$ cat config.mk
export PLATFORM = asap7
export DESIGN_NAME = byte_queue
export DESIGN_NICKNAME = d
export VERILOG_FILES = /design/src/rtl/byte_queue_pkg.sv /design/src/rtl/byte_queue_mem.sv /design/src/rtl/byte_queue.sv
export SDC_FILE = /design/constraint.sdc
export NUM_CORES = 1
export LEC_CHECK = 0
export BUFFER_PORTS_ARGS = -buffer_cell BUFx2_ASAP7_75t_R
export CAP_MARGIN = 10
export CORE_MARGIN = 1
export CORE_UTILIZATION = 55
export CORNER = WC
export DETAILED_ROUTE_END_ITERATION = 7
export PLACE_DENSITY = 0.86
export SETUP_SLACK_MARGIN = 30.0
export SYNTH_ARGS = -nofsm -noshare
export SYNTH_HDL_FRONTEND = slang
export SYNTH_SLANG_ARGS = --single-unit
$ cat constraint.sdc
# times in ps, capacitances in fF
create_clock -name clock_100k -period 1080 [get_ports clock_100k]
set_input_delay 216 -clock clock_100k [delete_from_list [all_inputs] [get_ports clock_100k]]
set_output_delay 216 -clock clock_100k [all_outputs]
set_load 0.5 [all_outputs]
$ cat src/rtl/byte_queue_pkg.sv
// byte_queue_pkg: enqueue handshake state type and default queue depth for byte_queue.
package byte_queue_pkg;
    localparam int DEFAULT_DEPTH = 8;
    typedef enum logic [1:0] {IDLE, ACK, WAIT_LOW} enq_state_t;
endpackage

$ cat src/rtl/byte_queue_mem.sv
// byte_queue_mem: DEPTH x 8 register array with one synchronous write port and one asynchronous read port.
module byte_queue_mem #(
    parameter int DEPTH = 8
) (
    input  logic                     clock_100k,
    input  logic                     write,
    input  logic [$clog2(DEPTH)-1:0] wr_addr,
    input  logic [7:0]               wr_data,
    input  logic [$clog2(DEPTH)-1:0] rd_addr,
    output logic [7:0]               rd_data
);
    logic [7:0] cells [DEPTH];
    always_ff @(posedge clock_100k) begin
        if (write) cells[wr_addr] <= wr_data;
    end
    assign rd_data = cells[rd_addr];
endmodule

$ cat src/rtl/byte_queue.sv
// byte_queue: circular byte FIFO fed by a level-held valid/one-cycle-ack handshake, popped by dequeue_in.
// Defining BYTE_QUEUE_FLAGS_EN adds empty_out, full_out and a sticky underflow_out.
module byte_queue import byte_queue_pkg::*; #(
    parameter int DEPTH = DEFAULT_DEPTH
) (
    input  logic                     clock_100k,
    input  logic                     reset,
    input  logic [7:0]               data_in,
    input  logic                     enqueue_in,
    output logic                     ack_out,
    input  logic                     dequeue_in,
    output logic [7:0]               data_out,
`ifdef BYTE_QUEUE_FLAGS_EN
    output logic [$clog2(DEPTH):0]   len_out,
    output logic                     empty_out,
    output logic                     full_out,
    output logic                     underflow_out
`else
    output logic [$clog2(DEPTH):0]   len_out
`endif
);
    localparam int AW = $clog2(DEPTH);
    localparam logic [AW:0] FULL_LEN = (AW + 1)'(DEPTH);

    enq_state_t    state, next_state;
    logic [AW-1:0] head, tail;
    logic [7:0]    rd_data;
    logic          write, pop, full, empty;

    assign full  = len_out == FULL_LEN;
    assign empty = len_out == '0;

    always_ff @(posedge clock_100k) begin
        if (reset) state <= IDLE;
        else state <= next_state;
    end

    always_comb begin
        next_state = (state == IDLE) ? ((enqueue_in && !full) ? ACK : IDLE) :
                     (state == ACK)  ? WAIT_LOW :
                     (enqueue_in ? WAIT_LOW : IDLE);
    end

    // full is judged on the registered length, so a pop while full defers the write one cycle
    always_comb begin
        write   = (state == IDLE) && enqueue_in && !full;
        ack_out = state == ACK;
        pop     = dequeue_in && !empty;
    end

    always_ff @(posedge clock_100k) begin
        if (reset) begin
            head     <= '0;
            tail     <= '0;
            len_out  <= '0;
            data_out <= 8'h00;
        end else begin
            if (write) tail <= tail + AW'(1);
            if (pop) begin
                head     <= head + AW'(1);
                data_out <= rd_data;
            end
            len_out <= len_out + {{AW{1'b0}}, write} - {{AW{1'b0}}, pop};
        end
    end

    byte_queue_mem #(.DEPTH(DEPTH)) mem (
        .clock_100k(clock_100k),
        .write(write),
        .wr_addr(tail),
        .wr_data(data_in),
        .rd_addr(head),
        .rd_data(rd_data)
    );

`ifdef BYTE_QUEUE_FLAGS_EN
    assign empty_out = empty;
    assign full_out  = full;
    always_ff @(posedge clock_100k) begin
        if (reset) underflow_out <= 1'b0;
        else if (dequeue_in && empty) underflow_out <= 1'b1;
    end
`else
`endif
endmodule

# [Yosys cells after proc, flatten, opt, wreduce, memory -nomap -nowiden]
# Memories as Yosys holds them, arrays and structs flattened. A register that Yosys moved wholly into a read port is not among the register bits.
# Cells that the tools add are included.
[totals] elab_cells=25 inputBits=12 mem_bits_rw=64 n_memories=1 reg_bits=12 rom_bits=0 latchBits=0 output_inout_bits=13
[memory_table] memory="mem.cells" depth=8 word_bits=8 read_ports=1 rd_ports_with_merged_regs=1 wr=1 line="byte_queue_mem.sv:12" source="logic [7:0] cells [DEPTH];"
[op_classes] order_cmp=0 reduce_logical=8 bitwise=0 addsub=4 div_mod_pow=0 n_mul=0 n_shift=0 n_eq_ne=2 mux=6
[op_table] cell="$add A3 B1 Y3 const B" n=2
[op_table] cell="$mux W2" n=3
[op_table] cell="$add A4 B1 Y4" n=1
[op_table] cell="$eq A4 B4 Y1 const B" n=1
[op_table] cell="$logic_and A1 B1 Y1" n=4
[op_table] cell="$logic_not A4 Y1" n=1
[op_table] cell="$sub A4 B1 Y4" n=1
[op_table] cell="$mux W1" n=3
[op_table] cell="$eq A2 B1 Y1 const B" n=1
[op_table] cell="$logic_not A1 Y1" n=2
[op_table] cell="$logic_not A2 Y1" n=1

# [Depth between registers and ports, before layout]
# Gate-level depths: netlist of run 1.
[logic_depth] word_depth=5 ltp_mapped=8 ltp_nobuf=8

# [By module]
# A second synthesis of run 1 with hierarchy kept.
[hier_totals] hier_cells=450 area_unflattened_um2=59.020
[by_module_without_submodules] mod="byte_queue_mem" seq_area_each_um2=18.662 cells_per_inst=337 n_inst=1 area_per_inst_um2=43.988
[by_module_without_submodules] mod="byte_queue" seq_area_each_um2=5.832 cells_per_inst=113 n_inst=1 area_per_inst_um2=15.032

# [Least setup slack after synthesis of run 1]
# OpenSTA, ideal clock, no wires.
[synth_path] kind="input to register" startpoint="in enqueue_in" endpoint="reg len_out[2]" t_arrival_ps=535.7 required_time_ps=1051.5 setup_slack_ps=515.8 path_stages=8 n_path_buf=0 setup_ps=28.5 path_cell_list="AND3x2 OAI21x1 XNOR2x2 OR2x2 FAx1 XNOR2x2 XNOR2x2 AND2x2"
[synth_between] elab_chain_cells=4
[synth_rtl] element="start, declared" line="byte_queue.sv:9" source="input logic enqueue_in,"
[synth_rtl] element="$logic_and A1 B1 Y1 (2 in series)" line="byte_queue.sv:46" source="write = (state == IDLE) && enqueue_in && !full;"
[synth_rtl] element="$add A4 B1 Y4" line="byte_queue.sv:63" source="len_out <= len_out + {{AW{1'b0}}, write} - {{AW{1'b0}}, pop};"
[synth_rtl] element="$sub A4 B1 Y4" line="byte_queue.sv:63"
[synth_rtl] element="end signal, assigned" line="byte_queue.sv:63"
[synth_rtl] element="end, declared" line="byte_queue.sv:19" source="output logic [$clog2(DEPTH):0] len_out"
# No other way between the ends.
# A chain may end at the register's enable or synchronous reset.

# [Worst setup path after layout of run 1]
[layout_path] startpoint="reg len_out[3]" endpoint="reg len_out[2]"
[layout_between] elab_chain_cells=5 word_cells_on_any_way=8 classes_between="2 x add/sub; 1 x eq/ne; 5 x reduce/logical"
[layout_rtl] element="$eq A4 B4 Y1" line="byte_queue.sv:30" source="assign full = len_out == FULL_LEN;"
[layout_rtl] element="$logic_not A1 Y1" line="byte_queue.sv:46"
[layout_rtl] element="$logic_and A1 B1 Y1" line="byte_queue.sv:46"
[layout_rtl] element="$add A4 B1 Y4" line="byte_queue.sv:63"
[layout_rtl] element="$sub A4 B1 Y4 (*)" line="byte_queue.sv:63"
# Mark *: on every way between the ends. The rest lies on a longest branch, timed or not.

==> run_results.csv, run 1 <==
group,metric,value,unit
status,status,"complete, no violations",
placed_design,portBuffers,24,
synth,syn_inst,447,
synth,synth-compound-area-share,0.201,
synth,synth.distinct_cells,28,
synth,synthAdderAreaFrac,0.00356,
global_routing,grt_max_degree,40,
clocking,clk_latency,103,ps
floorplan,core_region_area,101,um^2
placed_design,place_congestion,0.577,
sta,max_slew.worst_pin.slew,236,ps
finish,post-route-util,0.584,
placed_design,dp_cells,509,
clocking,cts_made_buffers,9,
synth,ys_ff_latch,84,
floorplan,fp-row-count,37,
clocking,root_buffer,"BUFx2",
clocking,postCtsSetupBuffers,0,
floorplan,dieWidth,12.2,um
synth,synth-simple-area-share,0.235,
sta,rsz0062_at_grt,"no",
sta,fin_setup_tns,0,ps
route,drtIter0Drc,118,
synth,syn_nets,460,
worst_setup_path,critPathMaxFanout,14,
route,via_per_inst,6.80,
clocking,clkTransAtPathRegs,62,ps
clocking,cts_buffer_depth,2,
worst_setup_path,path_class,"flip-flop to flip-flop",
synth,syn_area,57.3,um^2
power_and_ir_drop,vdd_ir_drop_max,1.54,mV
route,postRouteAntennaNets,0,
floorplan,dieArea,149,um^2
synth,ys_warn_count,1,
flow_run,drv_cap,0,
finish,layout_commonest_cell,"DFFHQNx1",
power_and_ir_drop,power.density,4280,nW/um^2
floorplan,top_level_ports,25,
worst_setup_path,cp-start-kind,"flip-flop",
power_and_ir_drop,leakage,673,nW
hold_path,hp-class,"flip-flop to flip-flop",
route,wl_per_cell,1.83,um
sta,setup_violations,0,
synth,synthXorXnorAreaFrac,0.0196,
finish,stdcell_count,525,
placed_design,post-dp-hpwl,645,um
sta,slew_viol_final,0,
worst_setup_path,worst_ep_arrival_time,638,ps
clocking,cts_max_level,3,
sta,clock_skew,10.7,ps
sta,min_period,556,ps
synth,yosysTopAreaCell,"DFFHQNx1",
route,drt-total-wl,962,um
worst_setup_path,cp-end-kind,"flip-flop",
clocking,postCtsHoldBufs,0,
clocking,cts_resized,0,
sta,hold_slack,96.0,ps
placed_design,placed_area,57.2,um^2
synth,avgSynthCellArea,0.128,um^2
sta,finalCritPeriodShare,0.515,
synth,synth.top_cell.area_share,0.427,
finish,stdcell_area,59.2,um^2
sta,slew_headroom,0.261,
sta,max_freq,1.80,GHz
finish,num_antenna_cells,0,
synth,synth_comb_area_leader,"simple AND/OR/NAND/NOR gates",
floorplan,die_h,12.2,um
global_routing,grt_first_pass_wirelength,1570,um
global_routing,grt_pass1_vias,3368,
sta,finalHoldViolCount,0,
global_routing,grtUsageTotal,0.0829,
global_routing,grt_overflow,0,
route,drc,0,
finish,syn2layout_area_growth,3.26,%
synth,synth_area_leaders,"DFFHQNx1 (43%), NOR2x1 (10%), AO21x1 (8.7%)",
finish,final_nets,459,
finish,drive_gt1_frac,0.233,
route,firstDrtPassIters,3,
sta,post-route-worst-setup-slack,524,ps
clocking,cts.sink_count,84,
clocking,tritoncts,"built",
finish,most-common-layout-cells,"DFFHQNx1 (83), NOR2x1 (68), AO21x1 (57)",
power_and_ir_drop,power.total,0.253,mW
synth,ys_seq_area_frac,0.427,
floorplan,initial_core_util,0.565,
placed_design,preCtsSetupSlack,469,ps
worst_setup_path,crit_required,1162,ps
route,vias,3572,
## per-layer routing
layer	share of wire	wire, um	GRT usage	vias to the layer above
M2	0.40	383	0.183	1905
M6	0	0	0	0
M3	0.48	464	0.164	179
M7	0	0	0	-
M1	-	-	-	1458
M5	0.029	28	0.0334	0
M4	0.088	85	0.0249	30
## cells in the mapped netlist (all sizes together)
library cell	count
AOI211	1
OR2	1
BUF	38
DFFHQN	84
FA	1
AND2	8
OA211	33
AO21	65
AND4	3
XNOR2	6
AND3	15
AOI21	1
AND5	1
OR3	18
OA21	3
NAND2	34
NAND3	1
OR5	1
OAI21	3
XOR2	1
INV	53
NOR2	68
AO32	8
## cell type report
class,count,area [um^2]
Clock buffer,15,1.91
Clock inverter,1,0.0729
Fill cell,520,42.2
Inverter,53,2.32
Multi-Input combinational cell,272,26.3
Sequential cell,84,24.5
Tap cell,74,2.16
Timing Repair Buffer,26,1.90
## registers in the layout, summed over array words and instances (netlist names)
signal and count:
head 3, state 2, tail 3, data_out 8, mem.cells 64, len_out 4
## path summary, 6_finish.rpt
check,from,end,slack [ps],cells after the start
max,len_out[3],len_out[2],524,8
min,mem.cells[7][2],mem.cells[7][2],96,2
max reg2reg,len_out[3],len_out[2],524,8
min reg2reg,mem.cells[7][2],mem.cells[7][2],96,2
## worst max-delay path: stages, from the launching register on
cell and delay [ps]:
DFFHQNx1 121, INVx1 36, OAI21x1 82, XNOR2x2 82, OR2x2 39, FAx1 37
XNOR2x2 65, XNOR2x2 43, AND2x2 28
## report_power, final
group	switching, mW	leakage [nW]	total [mW]	internal (mW)
clock network	0.0240	35.0	0.0495	0.0254
logic	0.0317	384	0.0793	0.0473
registers	0.0191	254	0.125	0.105
## kinds of logic after synthesis
group,Yosys count
compound gates,114
xor+xnor,7
fa+ha+maj,1
buf+inv,91
flops,84
simple gates,150
Note: power is estimated with default switching activity, not from simulation.
==> run 2, diff against run 1 <==
- ABC_AREA: not set -> 1
- clock period: 1080 -> 580 ps (I/O delays scaled with it)
==> run_results.csv, run 2 <==
group,metric,value,unit
status,status,"complete, no violations",
route,firstDrtPassIters,4,
sta,finalCritPeriodShare,0.832,
worst_setup_path,cp-end-kind,"flip-flop",
clocking,tritoncts,"built",
worst_setup_path,slowest_stage,"DFFHQNx1",
placed_design,post-dp-hpwl,694,um
floorplan,die_h,12.6,um
floorplan,dieArea,159,um^2
sta,finalHoldViolCount,0,
worst_setup_path,crit_required,657,ps
route,via_per_inst,6.63,
power_and_ir_drop,power.density,7930,nW/um^2
finish,most-common-layout-cells,"OAI21x1 (85), DFFHQNx1 (83), NAND2x1 (69)",
route,vias,3594,
worst_setup_path,critPathMaxFanout,10,
clocking,cts.sink_count,84,
placed_design,place_congestion,0.536,
worst_setup_path,path_class,"flip-flop to flip-flop",
synth,ys_seq_area_frac,0.394,
finish,layout_commonest_cell,"OAI21x1",
clocking,postCtsSetupBuffers,0,
finish,largest-register,"mem.cells",
floorplan,top_level_ports,25,
sta,clock_skew,9.69,ps
synth,ys_warn_count,1,
route,wl_per_cell,1.75,um
sta,min_period,483,ps
finish,num_antenna_cells,0,
sta,slew_headroom,0.145,
synth,synth.top_cell.area_share,0.394,
finish,syn2layout_area_growth,2.61,%
global_routing,grt_max_degree,36,
route,drt-total-wl,950,um
synth,yosysTopAreaCell,"DFFHQNx1",
worst_setup_path,cp_cell_sequence,"INVx8 -> NOR2x2 -> NAND2x2 -> NAND2x2 -> NOR2x2 -> AND3x1 -> BUFx2 -> NAND2x1 -> OAI21x1",
hold_path,hp-class,"primary input to flip-flop",
synth,syn_inst,452,
clocking,cts_max_level,3,
floorplan,core_region_area,111,um^2
finish,largest_reg_flops,64,
global_routing,grt_overflow,0,
clocking,postCtsHoldBufs,0,
floorplan,initial_core_util,0.557,
synth,synth_area_leaders,"DFFHQNx1 (39%), OAI21x1 (16%), NAND2x1 (9.7%)",
synth,yosysMostFrequentCell,"OAI21x1",
clocking,root_buffer,"BUFx2",
sta,post-route-worst-setup-slack,97.2,ps
sta,rsz0062_at_grt,"no",
placed_design,portBuffers,24,
finish,final_nets,473,
finish,reg_top3,"mem.cells x64, data_out x8, len_out x4",
route,drtIter0Drc,31,
sta,max_slew.worst_pin.slew,274,ps
floorplan,dieWidth,12.6,um
synth,synth.distinct_cells,26,
clocking,cts_resized,0,
clocking,clk_latency,100,ps
synth,syn_area,62.1,um^2
clocking,clkTransAtPathRegs,60,ps
sta,fin_setup_tns,0,ps
placed_design,preCtsSetupSlack,109,ps
sta,setup_violations,0,
global_routing,grtUsageTotal,0.0779,
synth,synth-async-reset-ratio,0,
floorplan,fp-row-count,39,
global_routing,grt_first_pass_wirelength,1610,um
clocking,cts_made_buffers,9,
route,drc,0,
synth,ys_ff_latch,84,
finish,drive_gt1_frac,0.213,
global_routing,grt_pass1_vias,3417,
power_and_ir_drop,vdd_ir_drop_max,3.97,mV
worst_setup_path,cp-start-kind,"flip-flop",
sta,slew_viol_final,0,
sta,max_freq,2.07,GHz
synth,syn_nets,465,
worst_setup_path,slowest_delay,140,ps
synth,synth_commonest_cells,"OAI21x1 (85), DFFHQNx1 (84), NAND2x1 (69)",
route,postRouteAntennaNets,0,
synth,avgSynthCellArea,0.137,um^2
synth,synthFlopType,"DFFHQNx1",
clocking,cts_buffer_depth,2,
flow_run,drv_cap,0,
power_and_ir_drop,leakage,720,nW
worst_setup_path,worst_ep_arrival_time,559,ps
[run 2: cell count changes in the layout (fill, tap and decap cells not counted), moves of 9 or more]
cell	change
OAI21x1	+82
AO21x1	-31
NAND2x2	+9
NAND2x1	+35
INVx1	-34
OA21x2	+16
OA211x2	-32
AOI21x1	+26
OR3x1	-17
NOR2x1	-28
[run 2: layer usage]
layer  vias up  global-route usage  share of wire  wire length, um
M4          20              0.0269          0.087               83
M2        1938               0.184           0.40              384
M6           0                   0              0                0
M5           0              0.0171          0.016               15
M7           -                   0              0                0
M3         154               0.153           0.49              466
M1        1482                   -              -                -
[run 2: cell families after synthesis]
| group | share of synthesized area |
|---|---|
| AO/OA/AOI/OAI | 0.280 |
| XOR/XNOR | 0.00775 |
| adder cells (fa/ha/maj) | 0.00329 |
| buffers and inverters | 0.0984 |
| flip-flops | 0.394 |
| AND/OR/NAND/NOR | 0.216 |
[run 2: metrics by stage]
| step | hold slack, ps | util | cell area, um^2 | instances | power, mW |
|---|---|---|---|---|---|
| 2_1_floorplan | 72.5 | - | 62.1 | 452 | 0.427 |
| 5_1_grt | 56.0 | 0.572 | 63.7 | 542 | 0.525 |
| 3_5_place_dp | 75.4 | 0.561 | 62.5 | 527 | 0.449 |
| 3_3_place_gp | 75.2 | 0.561 | 62.5 | 527 | 0.444 |
| 6_report | 64.0 | 0.572 | 63.7 | 542 | 0.505 |
| 4_1_cts | 63.1 | 0.572 | 63.7 | 542 | 0.508 |
[run 2: area by class of cell]
type                            instances  area [um^2]
Fill cell                             572         47.7
Timing Repair Buffer                   39         3.06
Inverter                               23         1.15
Sequential cell                        84         24.5
Tap cell                               78         2.27
Clock inverter                          1       0.0729
Clock buffer                           14         1.15
Multi-Input combinational cell        303         31.5
[run 2: critical path: cells and delay by family, from the launching register on]
family          cells  cell delay, ps
compound gates      1              16
flops               1             140
buf+inv             2              96
simple gates        6             203
[run 2: final timing paths]
kind / startpoint / endpoint / slack, ps / depth (start not counted)
worst min register to register: mem.cells[5][5] / mem.cells[5][5] / 74 / 1
worst max-delay path: len_out[2] / mem.cells[3][1] / 97 / 9
worst min-delay path: data_in[3] / mem.cells[6][3] / 64 / 3
worst max register to register: len_out[2] / mem.cells[3][1] / 97 / 9
[run 2: power breakdown]
part | total (mW) | internal, mW | switching [mW]
logic | 0.192 | 0.0908 | 0.101
clock network | 0.0647 | 0.0227 | 0.0420
registers | 0.249 | 0.213 | 0.0354
total | 0.505 | 0.327 | 0.178
==> run 3, diff against run 2 <==
- PLACE_DENSITY: 0.86 -> 0.89
- clock period: 580 -> 440 ps (I/O delays scaled with it)
==> run_results.csv, run 3 (synthesis gave the netlist of run 2 again) <==
group,metric,value,unit
global_routing,grt_overflow,0,
floorplan,dieArea,159,um^2
route,vias,3992,
placed_design,post-dp-hpwl,716,um
finish,largest-register,"mem.cells",
worst_setup_path,worst_ep_arrival_time,507,ps
clocking,tritoncts,"built",
sta,min_period,417,ps
route,via_per_inst,6.70,
sta,max_freq,2.40,GHz
sta,clock_skew,11.5,ps
sta,finalCritPeriodShare,0.948,
route,wl_m4,116,um
hold_path,hp-class,"primary input to flip-flop",
power_and_ir_drop,vdd_ir_drop_max,5.41,mV
clocking,cts_made_buffers,9,
worst_setup_path,critPathMaxFanout,5,
finish,most-common-layout-cells,"OAI21x1 (85), DFFHQNx1 (82), BUFx2 (69)",
route,drt-total-wl,1150,um
finish,reg_top3,"mem.cells x64, data_out x8, len_out x4",
route,m3_length,596,um
floorplan,die_h,12.6,um
route,drtIter0Drc,44,
sta,max_slew.worst_pin.slew,172,ps
finish,stdcell_area,71.6,um^2
sta,finalHoldViolCount,0,
clocking,cts_buffer_depth,2,
route,firstDrtPassIters,3,
clocking,clkTransAtPathRegs,74,ps
route,postRouteAntennaNets,0,
clocking,root_buffer,"BUFx2",
global_routing,grt_first_pass_wirelength,1720,um
power_and_ir_drop,power.density,9830,nW/um^2
worst_setup_path,cp-end-kind,"flip-flop",
floorplan,initial_core_util,0.557,
route,m2Wirelength,420,um
finish,stdcell_count,596,
placed_design,portBuffers,24,
floorplan,fp-row-count,39,
status,status,"complete, no violations",
global_routing,grt_pass1_vias,3619,
route,drc,0,
finish,final_nets,526,
global_routing,grt_max_degree,36,
route,wl_per_cell,1.93,um
floorplan,top_level_ports,25,
sta,slew_headroom,0.463,
finish,drive_gt1_frac,0.340,
placed_design,placed_area,63.4,um^2
finish,syn2layout_area_growth,15.2,%
floorplan,dieWidth,12.6,um
clocking,clk_latency,105,ps
clocking,cts_max_level,3,
floorplan,core_region_area,111,um^2
placed_design,place_congestion,0.543,
clocking,cts.sink_count,84,
worst_setup_path,cp-start-kind,"flip-flop",
finish,layout_commonest_cell,"OAI21x1",
worst_setup_path,path_class,"flip-flop to flip-flop",
power_and_ir_drop,power.total,0.704,mW
sta,rsz0062_at_grt,"yes",
power_and_ir_drop,leakage,983,nW
worst_setup_path,crit_required,530,ps
finish,largest_reg_flops,64,
sta,setup_violations,0,
flow_run,drv_cap,0,
finish,num_antenna_cells,0,
placed_design,dp_cells,533,
sta,slew_viol_final,0,
global_routing,grtUsageTotal,0.0832,
[run 3: cell types whose count changed in the layout (fill, tap and decap cells not counted), moves of 6 or more]
cell | before | now
AND3x1 | 11 | 3
BUFx12f | 0 | 7
BUFx2 | 45 | 69
BUFx3 | 2 | 8
BUFx6f | 2 | 17
NAND2x1 | 69 | 57
NAND2x2 | 9 | 21
[run 3: final timing paths]
kind | start | slack [ps] | cells past startpoint | endpoint
worst max register to register | len_out[2] | 23 | 9 | len_out[2]
worst max-delay path | len_out[2] | 23 | 9 | len_out[2]
worst min-delay path | data_in[2] | 30 | 3 | mem.cells[3][2]
worst min register to register | mem.cells[5][3] | 73 | 1 | mem.cells[5][3]
[run 3: layout make-up]
cell class | count | area, um^2
multi-input cells | 303 | 32.8
clock buffers | 10 | 0.773
well taps | 78 | 2.27
flip-flops and latches | 84 | 24.5
clock inverters | 6 | 0.583
repair buffers | 92 | 9.39
fillers | 490 | 39.9
inverters | 23 | 1.18
[run 3: where the power goes]
part	leakage, nW	switching [mW]	internal [mW]
Sequential	262	0.0448	0.281
Combinational	701	0.146	0.138
Clock	20.3	0.0660	0.0267
Total	983	0.257	0.446
[run 3: timing repair]
item | in CTS | in global routing
resized for setup | 28 | 55
hold buffers | 0 | 0
cloned | 3 | 4
setup buffers | 21 | 19
pin swaps | 5 | 3
setup endpoints to repair | 68 | 73
[run 3: layer usage]
layer,track usage,share of wire,up-vias
M7,0,0,-
M6,0,0,0
M5,0.0209,0.016,0
M4,0.0200,0.10,17
M3,0.170,0.52,213
M2,0.194,0.36,2173
M1,-,-,1589
[run 3: critical path: stages (launching register included)]
cell      delay (ps)
DFFHQNx2         131
INVx8             18
NOR2x2            18
NAND2x2           30
NAND2x2           31
AND2x4            40
BUFx6f            26
FAx1              41
XOR2x2            52
NOR2x1            15
[run 3: through the flow]
stage                     setup TNS (ps)  hold slack, ps   util  setup WS [ps]
after floorplan                        0            72.5      -           28.5
after global placement                 0            74.8  0.568           15.0
after detailed placement           -2.15            75.3  0.568          -2.15
after CTS                              0            28.9  0.608           17.6
after global routing                   0            23.7  0.642           11.9
final                                  0            30.1  0.642           22.9
